<file path="config.mk">
export PLATFORM = asap7
export DESIGN_NAME = fpu_divider_seq
export DESIGN_NICKNAME = d
export VERILOG_FILES = /design/src/rtl/fpu_pkg.sv /design/src/rtl/mant_div_radix2.sv /design/src/rtl/fpu_divider_seq.sv
export SDC_FILE = /design/constraint.sdc
export NUM_CORES = 1
export LEC_CHECK = 0
export ABC_AREA = 1
export BUFFER_PORTS_ARGS = -buffer_cell BUFx2_ASAP7_75t_R
export CELL_PAD_IN_SITES_DETAIL_PLACEMENT = 0
export CELL_PAD_IN_SITES_GLOBAL_PLACEMENT = 2
export CORE_MARGIN = 1
export CORE_UTILIZATION = 44
export CORNER = TC
export DETAILED_ROUTE_END_ITERATION = 6
export HOLD_SLACK_MARGIN = 6.0
export PLACE_DENSITY_LB_ADDON = 0.25
export SLEW_MARGIN = 20
export SYNTH_ARGS = -nofsm -noshare
export SYNTH_HDL_FRONTEND = slang
export SYNTH_SLANG_ARGS = --single-unit
</file>
<file path="constraint.sdc">
# times in ps, capacitances in fF
create_clock -name clk -period 1295 [get_ports clk]
set_input_delay 129.5 -clock clk [delete_from_list [all_inputs] [get_ports clk]]
set_output_delay 129.5 -clock clk [all_outputs]
set_load 0.5 [all_outputs]
</file>
<file path="src/rtl/fpu_pkg.sv">
// Shared FPU definitions: single-precision field widths, special encodings,
// divider FSM states and the operand classifier.
package fpu_pkg;

    localparam int EXP_W = 8;
    localparam int MAN_W = 23;
    localparam int BIAS  = 2**(EXP_W-1) - 1;
    localparam int QB    = MAN_W + 3;

    localparam logic [EXP_W-1:0] EXP_INF  = '1;
    localparam logic [MAN_W-1:0] NAN_FRAC = MAN_W'(1);

    typedef enum logic [1:0] {
        ST_IDLE,
        ST_DIVIDE,
        ST_NORM,
        ST_DONE
    } state_e;

    typedef struct packed {
        logic is_zero;
        logic is_inf;
        logic is_nan;
    } fp_class_t;

    // Denormals are treated as zero: only the exponent field decides zero-ness.
    function automatic fp_class_t fp_classify(input logic [EXP_W+MAN_W-1:0] a);
        fp_class_t c;
        c.is_zero = (a[EXP_W+MAN_W-1:MAN_W] == '0);
        c.is_inf  = (a[EXP_W+MAN_W-1:MAN_W] == EXP_INF) && (a[MAN_W-1:0] == '0);
        c.is_nan  = (a[EXP_W+MAN_W-1:MAN_W] == EXP_INF) && (a[MAN_W-1:0] != '0);
        return c;
    endfunction

endpackage

</file>
<file path="src/rtl/mant_div_radix2.sv">
// Radix-2 restoring mantissa divider: one quotient bit per clock, the first
// bit is produced on the start edge so QB bits take exactly QB edges.
module mant_div_radix2 #(
    parameter int MAN_W = 23
) (
    input  logic             clk,
    input  logic             reset,
    input  logic             start,
    input  logic [MAN_W:0]   ma,
    input  logic [MAN_W:0]   mb,
    output logic [MAN_W+2:0] q,
    output logic             q_valid
);

    localparam int QB    = MAN_W + 3;
    localparam int CNT_W = $clog2(QB + 1);
    localparam logic [CNT_W-1:0] LAST = CNT_W'(QB - 1);

    logic [MAN_W+1:0] rem_q, rem_cur, rem_sub, rem_d;
    logic [MAN_W:0]   mb_q, div_cur;
    logic [QB-1:0]    q_q;
    logic [CNT_W-1:0] cnt_q;
    logic             run_q, q_valid_q, q_bit;

    always_comb begin
        rem_cur = start ? {1'b0, ma} : rem_q;
        div_cur = start ? mb : mb_q;
        q_bit   = (rem_cur >= {1'b0, div_cur});
        rem_sub = q_bit ? (rem_cur - {1'b0, div_cur}) : rem_cur;
        // rem_sub < divisor, so the shift never loses a set bit
        rem_d   = rem_sub << 1;
    end

    always_ff @(posedge clk or posedge reset) begin
        if (reset) begin
            rem_q     <= '0;
            mb_q      <= '0;
            q_q       <= '0;
            cnt_q     <= '0;
            run_q     <= 1'b0;
            q_valid_q <= 1'b0;
        end else begin
            q_valid_q <= 1'b0;
            if (start) begin
                rem_q <= rem_d;
                mb_q  <= mb;
                q_q   <= {{(QB-1){1'b0}}, q_bit};
                cnt_q <= CNT_W'(1);
                run_q <= 1'b1;
            end else if (run_q) begin
                rem_q <= rem_d;
                q_q   <= {q_q[QB-2:0], q_bit};
                cnt_q <= cnt_q + CNT_W'(1);
                if (cnt_q == LAST) begin
                    run_q     <= 1'b0;
                    q_valid_q <= 1'b1;
                end
            end
        end
    end

    assign q       = q_q;
    assign q_valid = q_valid_q;

endmodule

</file>
<file path="src/rtl/fpu_divider_seq.sv">
// Sequential IEEE-754 single-precision divider Res = A / B with start/done
// handshake; specials bypass the iterative mantissa divider.
module fpu_divider_seq
    import fpu_pkg::*;
(
    input  logic                 clk,
    input  logic                 reset,
    input  logic                 enable,
    input  logic [EXP_W+MAN_W:0] A,
    input  logic [EXP_W+MAN_W:0] B,
    output logic [EXP_W+MAN_W:0] Res,
    output logic                 busy,
    output logic                 done
);

    localparam int W = 1 + EXP_W + MAN_W;
    localparam logic signed [EXP_W+1:0] E_BIAS    = (EXP_W+2)'(BIAS);
    localparam logic signed [EXP_W+1:0] E_BIAS_M1 = (EXP_W+2)'(BIAS - 1);
    localparam logic signed [EXP_W+1:0] E_ONE     = (EXP_W+2)'(1);
    localparam logic signed [EXP_W+1:0] E_ZERO    = '0;
    localparam logic signed [EXP_W+1:0] E_MAX     = {2'b00, EXP_INF};

    state_e        state_q;
    logic [W-1:0]  a_q, b_q, res_q, res_d;
    logic          start_q, busy_q, done_q;
    logic          sign, is_special, div_start, q_valid;
    logic [QB-1:0] quo;
    fp_class_t     ca, cb;

    function automatic logic [W-1:0] special_res(input logic s, input fp_class_t xa,
                                                 input fp_class_t xb);
        if (xa.is_nan || xb.is_nan || (xa.is_zero && xb.is_zero) || (xa.is_inf && xb.is_inf))
            return {s, EXP_INF, NAN_FRAC};
        else if (xb.is_zero || xa.is_inf)
            return {s, EXP_INF, {MAN_W{1'b0}}};
        else
            return {s, {(EXP_W+MAN_W){1'b0}}};
    endfunction

    // Round-half-up on the guard bit; exponent kept 2 bits wider to catch over/underflow.
    function automatic logic [W-1:0] round_norm(input logic s, input logic [EXP_W-1:0] ea,
                                                input logic [EXP_W-1:0] eb, input logic [QB-1:0] qv);
        logic signed [EXP_W+1:0] e;
        logic [MAN_W:0]          m;
        e = $signed({2'b00, ea}) - $signed({2'b00, eb}) + (qv[QB-1] ? E_BIAS : E_BIAS_M1);
        m = qv[QB-1] ? ({1'b0, qv[QB-2:2]} + (MAN_W+1)'(qv[1]))
                     : ({1'b0, qv[QB-3:1]} + (MAN_W+1)'(qv[0]));
        if (m[MAN_W]) begin
            m = '0;
            e = e + E_ONE;
        end
        if (e >= E_MAX)
            return {s, EXP_INF, {MAN_W{1'b0}}};
        else if (e <= E_ZERO)
            return {s, {(EXP_W+MAN_W){1'b0}}};
        else
            return {s, e[EXP_W-1:0], m[MAN_W-1:0]};
    endfunction

    assign ca         = fp_classify(a_q[W-2:0]);
    assign cb         = fp_classify(b_q[W-2:0]);
    assign sign       = a_q[W-1] ^ b_q[W-1];
    assign is_special = (|ca) || (|cb);
    assign div_start  = start_q && !is_special;
    assign res_d      = is_special ? special_res(sign, ca, cb)
                                   : round_norm(sign, a_q[W-2:MAN_W], b_q[W-2:MAN_W], quo);

    mant_div_radix2 #(
        .MAN_W(MAN_W)
    ) u_mant_div (
        .clk     (clk),
        .reset   (reset),
        .start   (div_start),
        .ma      ({1'b1, a_q[MAN_W-1:0]}),
        .mb      ({1'b1, b_q[MAN_W-1:0]}),
        .q       (quo),
        .q_valid (q_valid)
    );

    // Operands are captured first; classification and dispatch happen one edge later.
    always_ff @(posedge clk or posedge reset) begin
        if (reset) begin
            state_q <= ST_IDLE;
            a_q     <= '0;
            b_q     <= '0;
            res_q   <= '0;
            start_q <= 1'b0;
            busy_q  <= 1'b0;
            done_q  <= 1'b0;
        end else begin
            start_q <= 1'b0;
            unique case (state_q)
                ST_IDLE: begin
                    if (start_q) begin
                        state_q <= is_special ? ST_NORM : ST_DIVIDE;
                        busy_q  <= 1'b1;
                    end else if (enable) begin
                        a_q     <= A;
                        b_q     <= B;
                        start_q <= 1'b1;
                    end
                end
                ST_DIVIDE: begin
                    if (q_valid)
                        state_q <= ST_NORM;
                end
                ST_NORM: begin
                    res_q   <= res_d;
                    state_q <= ST_DONE;
                    busy_q  <= 1'b0;
                    done_q  <= 1'b1;
                end
                ST_DONE: begin
                    state_q <= ST_IDLE;
                    done_q  <= 1'b0;
                    if (enable) begin
                        a_q     <= A;
                        b_q     <= B;
                        start_q <= 1'b1;
                    end
                end
                default: state_q <= ST_IDLE;
            endcase
        end
    end

    assign Res  = res_q;
    assign busy = busy_q;
    assign done = done_q;

endmodule

</file>
* After elaboration in Yosys (flattened, before gate mapping)
Cells that the tools add are included.
** Word-level totals
- Flip-flop bits (word level) :: 183
- Input port bits :: 67
- Output and inout port bits :: 34
- Word-level logic and storage cells :: 102
** Operators by class
- Add/sub/neg operators :: 7
- $lt $le $gt $ge :: 3
- Equality and inequality tests :: 9
- Mux-type cells :: 40
- Bitwise operators :: 1
- Reduce and logical (&&, ||, !) cells :: 29
** Operators with widths (count)
- $mux 31 :: 5
- $mux 32 :: 4
- $pmux 32 s2 :: 2
- $mux 25 :: 3
- $mux 24 :: 3
- $mux 26 :: 2
- $add 23x1->24 :: 2
- $logic_not 23->1 :: 2
- $reduce_bool 23->1 :: 2
- $ge 25x24->1 :: 1
- $sub 24x24->24 :: 1
- $mux 23 :: 1
- $eq 8x8->1 const B :: 2
- $logic_not 8->1 :: 2
- $add 10x2->10 const B :: 1
- $add 9x8->10 :: 1
- $ge 10x9->1 const B :: 1
- $le 10x1->1 const B :: 1
- $mux 1 :: 10
- $mux 10 :: 1
- $mux 5 :: 2
- $sub 8x8->9 :: 1
- $pmux 2 s4 :: 1
- $reduce_bool 2->1 :: 4
- 15 further kinds :: 34

* Longest topological paths before layout
Gate-level depths: netlist of run 1.
- Depth in word-level cells :: 11
- Mapped depth :: 25
- Gate-level depth less buffers :: 21

* Modules after synthesis
A second synthesis of run 1 with hierarchy kept.
** Unflattened totals
- Cells, all modules :: 1559
- Area total of the unflattened synthesis :: 196.276 sq um
** Modules (own cells, without submodules)
- fpu_divider_seq :: times used 1, cells each 824, area each 102.891 sq um, seq. area each 38.287 sq um
- mant_div_radix2 :: times used 1, cells each 735, area each 93.385 sq um, seq. area each 30.705 sq um

* Worst setup path before layout of run 1
No wires, ideal clock.
- Kind :: register to register
- Start point :: register a_q[24]
- End point :: register res_q[10] (netlist: Res[10])
- Library setup time :: 23.2 ps
- Arrival time :: 591.8 ps
- Data required time :: 1271.8 ps
- Path slack :: 680.0 ps
- Cell stages (with the launch flop) :: 18
- Buffers on the path :: 1
- Period minus slack after synthesis :: 615.0 ps
- Path through :: DFFASRHQNx1 INVx1 FAx1 NAND2x1 NOR2x1 AND2x2 NAND2x1 XNOR2x2 INVx1 NAND3x1 NOR2x1 XNOR2x2 INVx1 OAI21x1 NAND2x2 NAND3x2 BUFx6f OAI21x1
** Between the ends
- Word-level cells in the longest chain between the ends :: 8
- Elaborated cells between the ends (all ways) :: 21
- Classes of those cells :: add/sub: 3; order compare: 2; eq/ne: 1; mux: 5; reduce/logical: 10
** Ends and longest elaborated chain
- start, declared :: RTL line fpu_divider_seq.sv:24 : logic [W-1:0] a_q, b_q, res_q, res_d;
- start signal, assigned :: RTL line fpu_divider_seq.sv:84 : a_q <= '0;
- start signal, assigned :: RTL line fpu_divider_seq.sv:98 : a_q <= A;
- start signal, assigned :: RTL line fpu_divider_seq.sv:117 : a_q <= A;
- $sub 8x8->9 :: RTL line fpu_divider_seq.sv:45 : e = $signed({2'b00, ea}) - $signed({2'b00, eb}) + (qv[QB-1] ? E_BIAS : E_BIAS_M1);
- $add 9x8->10 :: RTL line fpu_divider_seq.sv:45
- $add 10x2->10 :: RTL line fpu_divider_seq.sv:50 : e = e + E_ONE;
- $mux 10 :: RTL line fpu_divider_seq.sv:48 : if (m[MAN_W]) begin
- $le 10x1->1 :: RTL line fpu_divider_seq.sv:54 : else if (e <= E_ZERO)
- $mux 31 :: RTL line fpu_divider_seq.sv:54
- $mux 31 :: RTL line fpu_divider_seq.sv:52 : if (e >= E_MAX)
- $mux 31 * :: RTL line fpu_divider_seq.sv:65 : assign res_d = is_special ? special_res(sign, ca, cb)
- end signal, assigned :: RTL line fpu_divider_seq.sv:108 : res_q <= res_d;
- end, declared :: RTL line fpu_divider_seq.sv:24
Mark *: on every way between the ends. The rest lies on a longest branch, timed or not.
A chain may end at the register's enable or synchronous reset.

* Worst setup path in the final report of run 1
- Start point :: register b_q[24]
- End point :: register u_mant_div.rem_q[21]
** Between the ends
- Word-level cells in the longest chain between the ends :: 11
- Elaborated cells between the ends (all ways) :: 16
- Classes of those cells :: add/sub: 1; order compare: 1; eq/ne: 1; mux: 5; reduce/logical: 8
** Ends and longest elaborated chain
- start, declared :: RTL line fpu_divider_seq.sv:24
- start signal, assigned :: RTL line fpu_divider_seq.sv:85 : b_q <= '0;
- start signal, assigned :: RTL line fpu_divider_seq.sv:99 : b_q <= B;
- start signal, assigned :: RTL line fpu_divider_seq.sv:118 : b_q <= B;
- $eq 8x8->1 :: RTL line fpu_pkg.sv:30, fpu_pkg.sv:31
- $logic_and 1x1->1 (on tied branches) :: RTL line fpu_pkg.sv:31, fpu_pkg.sv:30
- $reduce_or 3->1 * :: RTL line fpu_divider_seq.sv:63 : assign is_special = (|ca) || (|cb);
- $logic_or 1x1->1 * :: RTL line fpu_divider_seq.sv:63
- $logic_not 1->1 * :: RTL line fpu_divider_seq.sv:64 : assign div_start = start_q && !is_special;
- $logic_and 1x1->1 * :: RTL line fpu_divider_seq.sv:64
- $mux 25 / $mux 24 (equally long branches)
- $sub 24x24->24 / $ge 25x24->1 (equally long branches) :: RTL line mant_div_radix2.sv:29, mant_div_radix2.sv:28
- $mux 24 :: RTL line mant_div_radix2.sv:29 : rem_sub = q_bit ? (rem_cur - {1'b0, div_cur}) : rem_cur;
- $mux 25 :: RTL line mant_div_radix2.sv:50 : end else if (run_q) begin
- $mux 25 :: RTL line mant_div_radix2.sv:44 : if (start) begin
- end signal, assigned :: RTL line mant_div_radix2.sv:45 : rem_q <= rem_d;
- end signal, assigned :: RTL line mant_div_radix2.sv:51 : rem_q <= rem_d;
- end, declared :: RTL line mant_div_radix2.sv:19 : logic [MAN_W+1:0] rem_q, rem_cur, rem_sub, rem_d;
Mark *: on every way between the ends. The rest lies on a longest branch, timed or not. The select of a mux whose other input is x is not followed.

==> results.yml, run 1 <==
logic_synthesis:
  ys_dominant_reg_cell: "DFFASRHQNx1"
  syn_inst: 1540
  yosysWarningCount: 1
  synth.top_cells.by_area: "DFFASRHQNx1 (35%), OAI21x1 (9.2%), NOR2x1 (8.9%), AO21x1 (8.2%), NAND2x1 (6.3%)"
  synth.ff_latch_count: 182
  synth_top_cell_by_area: "DFFASRHQNx1"
  post_synth_num_cell_types: 41
  seq_area_frac_synth_pct: 35.2
  async_flop_share_pct: 100
  proportion_of_netlist_area_held_by_the_largest_area_contributor_pct: 35.2
  postSynthAreaPerCell_um2: 0.127
  syn_area_um2: 196
worst_hold_path:
  hold_path.startpoint: "A[15]"
  worst_hold_endpoint: "a_q[15]"
  timing.hold.worst_path_depth: 2
  worst_hold_path_type: "in2reg"
clock_tree:
  numClockSinks: 182
  cts_buffer_depth: 2
  postCtsHoldBufs: 0
  cts_tree: "built"
  clk_latency_ps: 95
  cts-buffers-inserted: 17
  h-tree-depth: 4
  cts.repair_timing.setup_buffer_count: 0
  cts_resized: 0
  clk_root_buffer_cell: "BUFx4"
  clkSlewWorstSetupHoldPaths_ps: 19
detailed_routing:
  wl_m3_um: 2190
  m4_wirelength_um: 208
  route.final.wire_length_um: 4050
  routed_via_density: 6.74
  drt_pre_antenna_iters: 4
  drtIter0Drc: 293
  route.vias.total: 13199
  m2Wirelength_um: 1560
  drc: 0
  antenna_violating_nets_remaining: 0
  routedWlPerCell_um: 2.07
critical_path:
  timing.critical_path.cells: "NAND2x1 -> NOR2x1 -> NAND2x1 -> NAND2x2 -> NOR2x2 -> NAND2x2 -> BUFx3 -> OAI21x1 -> XOR2x2 -> INVx1 -> NOR2x1 -> AND2x2 -> INVx1 -> OAI21x1 -> NAND3x1 -> NAND2x2 -> INVx3 -> AO21x1 -> OAI21x1"
  cpMaxStageDelayCell: "NAND2x2"
  critical_path_peak_fanout: 52
  cp_top_family: "simple AND/OR/NAND/NOR gates"
  worst_reg_to_reg_cells: 19
  required_ps: 1367
  regToRegEndpoint: "u_mant_div.rem_q[21]"
  crit_arrival_ps: 997
  timing.critical_path.slowest_cell_delay_ps: 118
  critPathCaptureType: "flip-flop"
  r2r_slack_ps: 369
  cp-start-kind: "flip-flop"
  crit_buf_inv: 4
  timing.setup.critical_path_class: "reg2reg"
  regToRegStartpoint: "b_q[24]"
grt:
  gr-usage-all-layers_pct: 9.46
  grt-ovfl-total: 0
  grt_pass1_vias: 12317
  grt_first_pass_wirelength_um: 6420
  grt_start_max_net_pins: 123
timing:
  skew_ps: 8.02
  final-hold-violation-count: 0
  period_minus_slack_ps: 926
  maxClockFrequency_ghz: 1.08
  timing_max_transition_violations_final: 0
  worst_case_headroom_to_the_max_slew_limit_pct: 28.8
  fin_setup_tns_ps: 0
  timing.hold.ws_ps: 53.4
  timing.final.ws_setup_ps: 369
  setup_viol: 0
  layout_worst_path_cycle_share_pct: 71.5
  timing_worst_slew_pin_value_ps: 228
  rsz_0062_raised_after_global_routing: "no"
layout:
  nets: 1861
  layout.cells.non_filler: 1959
  drive_above_1_share_pct: 18.6
  syn_to_final_growth_pct: 11.5
  num_antenna_cells: 0
floorplan:
  floorplan.initialDensity_pct: 44.7
  cell_rows: 77
  boundaryPins: 101
  dieHeight_um: 23.1
  fp.dieW_um: 23.1
  fp.coreArea_um2: 438
  die-area_um2: 534
placed_design:
  place.port_buffers: 100
  routabilityCongestion: 0.573
  place_ws_ps: 344
  dpl.hpwl_um: 3130
  post-place-cells: 1923
run_status:
  outcome: "completed"
job:
  drv_cap: 0
worst reg2reg max path, stage delays in order, from the launching register on:
cell         delay [ps]
DFFASRHQNx1          98
NAND2x1              21
NOR2x1               19
NAND2x1              16
NAND2x2              19
NOR2x2               60
NAND2x2             126
BUFx3                82
OAI21x1              79
XOR2x2               50
INVx1                13
NOR2x1               18
AND2x2               27
INVx1                11
OAI21x1              26
NAND3x1              30
NAND2x2             108
INVx3                51
AO21x1               38
OAI21x1              14
per-stage QoR:
| stage | area [µm²] | util [%] |
|---|---|---|
| global route | 218 | 49.9 |
| floorplan | 204 | - |
| detailed placement | 211 | 48.1 |
| finish | 218 | 49.9 |
| CTS | 217 | 49.6 |
| global placement | 211 | 48.1 |
placed cells by master, fill, tap and decap left out, types with 5 or more instances in the layout:
master / count
NAND2x1: 140
AND3x1: 60
NAND2x2: 12
NAND3x1: 23
TIEHIx1: 182
AND4x1: 7
XNOR2x2: 20
BUFx10: 17
AOI22x1: 7
XOR2x2: 58
NOR2x1: 200
AND2x2: 48
OAI22x1: 5
AO21x1: 184
OAI21x1: 154
NOR2x2: 7
BUFx2: 100
INVx1: 227
AND5x1: 7
BUFx3: 8
OR3x1: 15
DFFASRHQNx1: 182
OA21x2: 26
AOI21x1: 59
INVx2: 5
per-layer routing:
metal	track usage [%]	vias to the layer above	share of wire, %
M2	20.5	7426	39
M5	2.07	0	2.2
M1	-	5280	-
M4	2.65	91	5.1
M7	0	-	0
M6	0	0	0
M3	20.6	402	54
area by class of cell:
| class | instances | area, µm² |
|---|---|---|
| Tap cell | 154 | 4.49 |
| Inverter | 234 | 10.4 |
| Timing Repair Buffer | 113 | 9.30 |
| Clock inverter | 12 | 2.74 |
| Sequential cell | 182 | 69.0 |
| Tie cell | 182 | 7.96 |
| Multi-Input combinational cell | 1062 | 111 |
| Fill cell | 2451 | 219 |
| Clock buffer | 20 | 3.92 |
cells by family after synthesis:
family                   Yosys count  share of synthesized area, %
AO/OA/AOI/OAI                    450                          24.3
XOR/XNOR                          78                          6.38
adder cells (fa/ha/maj)            3                         0.275
buffers and inverters            295                          8.28
flip-flops                       182                          35.2
other                              1                        0.0223
AND/OR/NAND/NOR                  531                          25.6
registers in the layout, summed over array words and instances, names as in the netlist:
name,flops
Res,32
a_q,32
b_q,32
u_mant_div.q,26
u_mant_div.mb_q,24
u_mant_div.rem_q,24
u_mant_div.cnt_q,5
state_q,2
busy,1
done,1
start_q,1
u_mant_div.q_valid,1
u_mant_div.run_q,1
worst max-delay path by stage:
stage                        from                    to  cells past startpoint
final                     b_q[24]  u_mant_div.rem_q[21]                     19
after global routing      b_q[24]  u_mant_div.rem_q[21]                     19
after CTS                 start_q  u_mant_div.rem_q[22]                     16
after detailed placement  start_q  u_mant_div.rem_q[21]                     16
after global placement    start_q  u_mant_div.rem_q[21]                     16
after floorplan             reset                Res[0]                      1
synthesized netlist by cell type, types with 3 or more instances:
| master | count |
|---|---|
| INVx2 | 5 |
| OAI22x1 | 5 |
| AND2x2 | 48 |
| AND4x1 | 7 |
| BUFx2 | 44 |
| AO21x1 | 184 |
| DFFASRHQNx1 | 182 |
| XOR2x2 | 58 |
| OR4x1 | 3 |
| NAND2x2 | 12 |
| AND5x1 | 7 |
| AOI22x1 | 7 |
| OA21x2 | 26 |
| XNOR2x2 | 20 |
| OA211x2 | 3 |
| NAND3x1 | 23 |
| OR2x2 | 4 |
| NAND2x1 | 140 |
| AO32x1 | 3 |
| NOR2x1 | 200 |
| BUFx6f | 6 |
| OR3x1 | 15 |
| AOI21x1 | 59 |
| AOI221x1 | 3 |
| OAI21x1 | 154 |
| AND3x1 | 60 |
| OA22x2 | 4 |
| NOR2x2 | 7 |
| INVx1 | 228 |
| NOR3x1 | 4 |
| BUFx12f | 4 |
| BUFx4f | 4 |
Power of run 1 is not shown: default switching activity piles up to over one toggle a cycle in this logic, so the estimate is an artifact.
==> run 2: changes to the inputs <==
Settings changed: CORE_UTILIZATION 44 to 41.
Clock period 1295 ps to 949 ps, I/O delays scaled along.
==> run 2 against run 1 <==
Compared with the run above: non-clock buffer count rose by 1; sequential share of layout area fell by 0.32 points; hold slack got worse by 27 ps; flip-flop and latch count did not move; die area rose by 6.7%; clock skew rose by 4.8 ps; critical path depth rose by 2; cell count rose by 0.36%; routed wire length rose by 2.7%.
==> results.yml, run 2 (same netlist as run 1, synthesis figures left out) <==
run_status:
  outcome: "completed"
critical_path:
  r2r_slack_ps: 144
  critPathCaptureType: "flip-flop"
  regToRegEndpoint: "u_mant_div.rem_q[18]"
  crit_start: "b_q[24]"
  crit_arrival_ps: 860
  regToRegStartpoint: "b_q[24]"
  critical_path_peak_fanout: 84
  cp-start-kind: "flip-flop"
  crit_end: "u_mant_div.rem_q[18]"
  worst_reg_to_reg_cells: 21
  timing.setup.critical_path_class: "reg2reg"
  required_ps: 1004
clock_tree:
  cts-buffers-inserted: 17
  cts_buffer_depth: 2
  cts_resized: 0
  cts_tree: "built"
  h-tree-depth: 4
  clkSlewWorstSetupHoldPaths_ps: 16
  clk_latency_ps: 88
  clk_root_buffer_cell: "BUFx8"
  cts.repair_timing.setup_buffer_count: 0
  numClockSinks: 182
  postCtsHoldBufs: 0
floorplan:
  cell_rows: 80
  floorplan.initialDensity_pct: 41.6
  dieHeight_um: 23.9
  fp.dieW_um: 23.9
  die-area_um2: 569
  boundaryPins: 101
  fp.coreArea_um2: 471
layout:
  nets: 1862
  num_antenna_cells: 0
  layout.cells.most_common: "INVx1"
  nFillCells: 2523
  drive_above_1_share_pct: 18.7
  final_cell_mix: "INVx1 (227), NOR2x1 (200), AO21x1 (184)"
  syn_to_final_growth_pct: 12.7
placed_design:
  place.port_buffers: 100
  routabilityCongestion: 0.581
  dpl.hpwl_um: 3140
detailed_routing:
  drtIter0Drc: 324
  route.final.wire_length_um: 4160
  routedWlPerCell_um: 2.12
  drt_pre_antenna_iters: 4
  antenna_violating_nets_remaining: 0
  drc: 0
  route.vias.total: 13349
  routed_via_density: 6.79
grt:
  gr-usage-all-layers_pct: 9.04
  grt_pass1_vias: 12369
  grt_start_max_net_pins: 121
  grt-ovfl-total: 0
  grt_first_pass_wirelength_um: 6480
timing:
  period_minus_slack_ps: 805
  worst_case_headroom_to_the_max_slew_limit_pct: 35.7
  final-hold-violation-count: 0
  maxClockFrequency_ghz: 1.24
  timing_max_transition_violations_final: 0
  layout_worst_path_cycle_share_pct: 84.9
  skew_ps: 12.8
  setup_viol: 0
  rsz_0062_raised_after_global_routing: "no"
  timing_worst_slew_pin_value_ps: 206
  fin_setup_tns_ps: 0
job:
  drv_cap: 0
worst_hold_path:
  worst_hold_path_type: "in2reg"
-- run 2: cell count changes in the layout (fill, tap and decap cells not counted), sizes merged --
| cell | before | now |
|---|---|---|
| BUF | 133 | 132 |
| CKINVDC | 6 | 5 |
| INV | 240 | 243 |
-- run 2: per-stage QoR --
step | area [µm²] | setup slack, ps | hold slack [ps] | std cells | util, %
after floorplan | 204 | 334 | 54.8 | 1721 | -
after global placement | 211 | 197 | 57.4 | 1930 | 44.8
after detailed placement | 211 | 187 | 57.0 | 1930 | 44.8
after CTS | 219 | 174 | 24.8 | 1962 | 46.5
after global routing | 221 | 128 | 20.9 | 1966 | 46.8
final | 221 | 144 | 26.1 | 1966 | 46.8
-- run 2: worst min-delay path by stage --
stage                              startpoint                  end  slack, ps  depth (start not counted)
after floorplan           u_mant_div.rem_q[1]  u_mant_div.rem_q[1]         55                          1
after global placement    u_mant_div.rem_q[1]  u_mant_div.rem_q[1]         57                          1
after detailed placement  u_mant_div.rem_q[7]  u_mant_div.rem_q[7]         57                          1
after CTS                               A[13]              a_q[13]         25                          2
after global routing                    B[20]              b_q[20]         21                          2
final                                   B[16]              b_q[16]         26                          2
-- run 2: cell type report --
| class | instances | area (µm²) | share of cell area, % |
|---|---|---|---|
| clock inverter | 14 | 2.62 | 1.19 |
| timing repair buffer | 114 | 10.0 | 4.54 |
| tie | 182 | 7.96 | 3.61 |
| tap | 160 | 4.67 | 2.11 |
| sequential | 182 | 69.0 | 31.3 |
| inverter | 234 | 10.4 | 4.70 |
| multi-input combinational | 1062 | 111 | 50.1 |
| clock buffer | 18 | 5.38 | 2.44 |
-- run 2: per-layer routing --
| layer | GRT usage, % | vias up | wire length, µm |
|---|---|---|---|
| M1 | - | 5282 | - |
| M2 | 19.7 | 7507 | 1610 |
| M3 | 19.7 | 450 | 2220 |
| M4 | 2.41 | 102 | 224 |
| M5 | 1.93 | 4 | 99 |
| M6 | 0 | 4 | 0 |
| M7 | 0.0992 | - | 7 |
-- run 2: critical path: stages, from the launching register on --
cell and delay [ps]:
DFFASRHQNx1 96, NAND2x1 28, NOR2x1 20, NAND2x1 20, NAND2x2 15, NOR2x2 57, NAND2x2 18, BUFx6f 50
NAND2x1 43, OAI21x1 21, INVx1 28, NAND2x1 17, NAND2x1 26, NOR2x1 27, NAND2x2 26, NOR2x2 16
NAND3x1 34, NAND2x2 49, BUFx3 58, NOR2x1 21, AOI21x1 13, OAI21x1 14
Power of run 2 is left out for the same reason.
==> run 3: changes to the inputs <==
Clock period 949 ps to 795 ps, I/O delays scaled along.
==> run 3 against run 2 <==
Compared with the run above: flip-flop and latch count did not move; critical path depth fell by 2; die area did not move.
==> results.yml, run 3 (same netlist as run 1, synthesis figures left out) <==
layout:
  drive_above_1_share_pct: 18.9
  syn_to_final_growth_pct: 12.6
  final_cell_mix: "INVx1 (227), NOR2x1 (200), AO21x1 (184)"
  layout.cells.most_common: "INVx1"
  num_antenna_cells: 0
  nets: 1867
timing:
  layout_worst_path_cycle_share_pct: 87.9
  timing_max_transition_violations_final: 0
  period_minus_slack_ps: 698
  maxClockFrequency_ghz: 1.43
  final-hold-violation-count: 0
  timing_worst_slew_pin_value_ps: 181
  rsz_0062_raised_after_global_routing: "no"
  skew_ps: 9.91
  timing.hold.ws_ps: 11.1
  fin_setup_tns_ps: 0
  setup_viol: 0
  worst_case_headroom_to_the_max_slew_limit_pct: 43.6
detailed_routing:
  route.vias.total: 13388
  routedWlPerCell_um: 2.17
  route.final.wire_length_um: 4270
  drc: 0
  drt_pre_antenna_iters: 3
  routed_via_density: 6.79
  antenna_violating_nets_remaining: 0
  drtIter0Drc: 285
job:
  drv_cap: 0
floorplan:
  floorplan.initialDensity_pct: 41.6
  dieHeight_um: 23.9
  boundaryPins: 101
  fp.dieW_um: 23.9
  cell_rows: 80
  fp.coreArea_um2: 471
  die-area_um2: 569
critical_path:
  cp-start-kind: "flip-flop"
  critPathCaptureType: "flip-flop"
  timing.critical_path.cells: "NAND2x1 -> NOR2x1 -> NAND2x1 -> NAND2x2 -> NOR2x2 -> NAND2x2 -> BUFx10 -> NAND2x1 -> OAI21x1 -> XOR2x2 -> NOR2x1 -> AND2x2 -> INVx1 -> OAI21x1 -> AOI21x1 -> NAND2x2 -> BUFx3 -> OA21x2 -> AO21x1"
  timing.setup.critical_path_class: "reg2reg"
  timing.critical_path.slowest_cell_delay_ps: 95
  crit_arrival_ps: 760
  critical_path_peak_fanout: 32
  cpMaxStageDelayCell: "DFFASRHQNx1"
  required_ps: 856
clock_tree:
  clkSlewWorstSetupHoldPaths_ps: 14
  cts_resized: 0
  h-tree-depth: 4
  cts.repair_timing.setup_buffer_count: 0
  cts_buffer_depth: 2
  clk_root_buffer_cell: "BUFx8"
  cts-buffers-inserted: 17
  numClockSinks: 182
  postCtsHoldBufs: 0
  clk_latency_ps: 86
  cts_tree: "built"
placed_design:
  dpl.hpwl_um: 3290
  routabilityCongestion: 0.586
  place.port_buffers: 100
grt:
  grt_start_max_net_pins: 106
  grt_pass1_vias: 12496
  gr-usage-all-layers_pct: 9.30
  grt-ovfl-total: 0
  grt_first_pass_wirelength_um: 6620
worst_hold_path:
  worst_hold_path_type: "in2async"
run_status:
  outcome: "completed"
==> run 3: worst paths after layout <==
path / from / endpoint / slack, ps / cells after the start
setup / recovery: b_q[24] / u_mant_div.rem_q[8] / 97 / 19
min in group clk: A[17] / a_q[17] / 13 / 2
max in group asynchronous: reset / a_q[31] / 613 / 4
hold / removal: reset / u_mant_div.rem_q[16] / 11 / 2
hold reg to reg: u_mant_div.rem_q[1] / u_mant_div.rem_q[1] / 56 / 1
setup reg to reg: b_q[24] / u_mant_div.rem_q[8] / 97 / 19
==> run 3: area by class of cell <==
type                            instances  area (µm²)
Fill cell                            2623         251
Tap cell                              160        4.67
Tie cell                              182        7.96
Multi-Input combinational cell       1062         111
Clock inverter                         13        2.36
Timing Repair Buffer                  119        9.94
Clock buffer                           19        5.66
Inverter                              234        10.4
Sequential cell                       182        69.0
==> run 3: worst max-delay path, delay by kind of cell, from the launching register on <==
family	cells	cell delay [ps]
AND/OR/NAND/NOR	10	271
AO/OA/AOI/OAI	5	124
buffers and inverters	3	103
flip-flops	1	95
XOR/XNOR	1	41
==> run 3: through the flow <==
| step | cell area, µm² | std cells | worst slack [ps] | util (%) |
|---|---|---|---|---|
| 2_1_floorplan | 204 | 1721 | 180 | - |
| 3_3_place_gp | 212 | 1937 | 117 | 44.9 |
| 3_5_place_dp | 212 | 1937 | 115 | 44.9 |
| 4_1_cts | 220 | 1969 | 107 | 46.6 |
| 5_1_grt | 221 | 1971 | 70.9 | 46.8 |
| 6_report | 221 | 1971 | 96.5 | 46.8 |
==> run 3: metal layers <==
metal	GRT usage, %	routed length (µm)	share of wire, %	up-vias
M1	-	-	-	5292
M2	21.0	1680	39	7547
M3	19.8	2250	53	453
M4	2.65	236	5.5	96
M5	1.82	97	2.3	0
M6	0	0	0	0
M7	0	0	0	-
Power of run 3 is left out for the same reason.
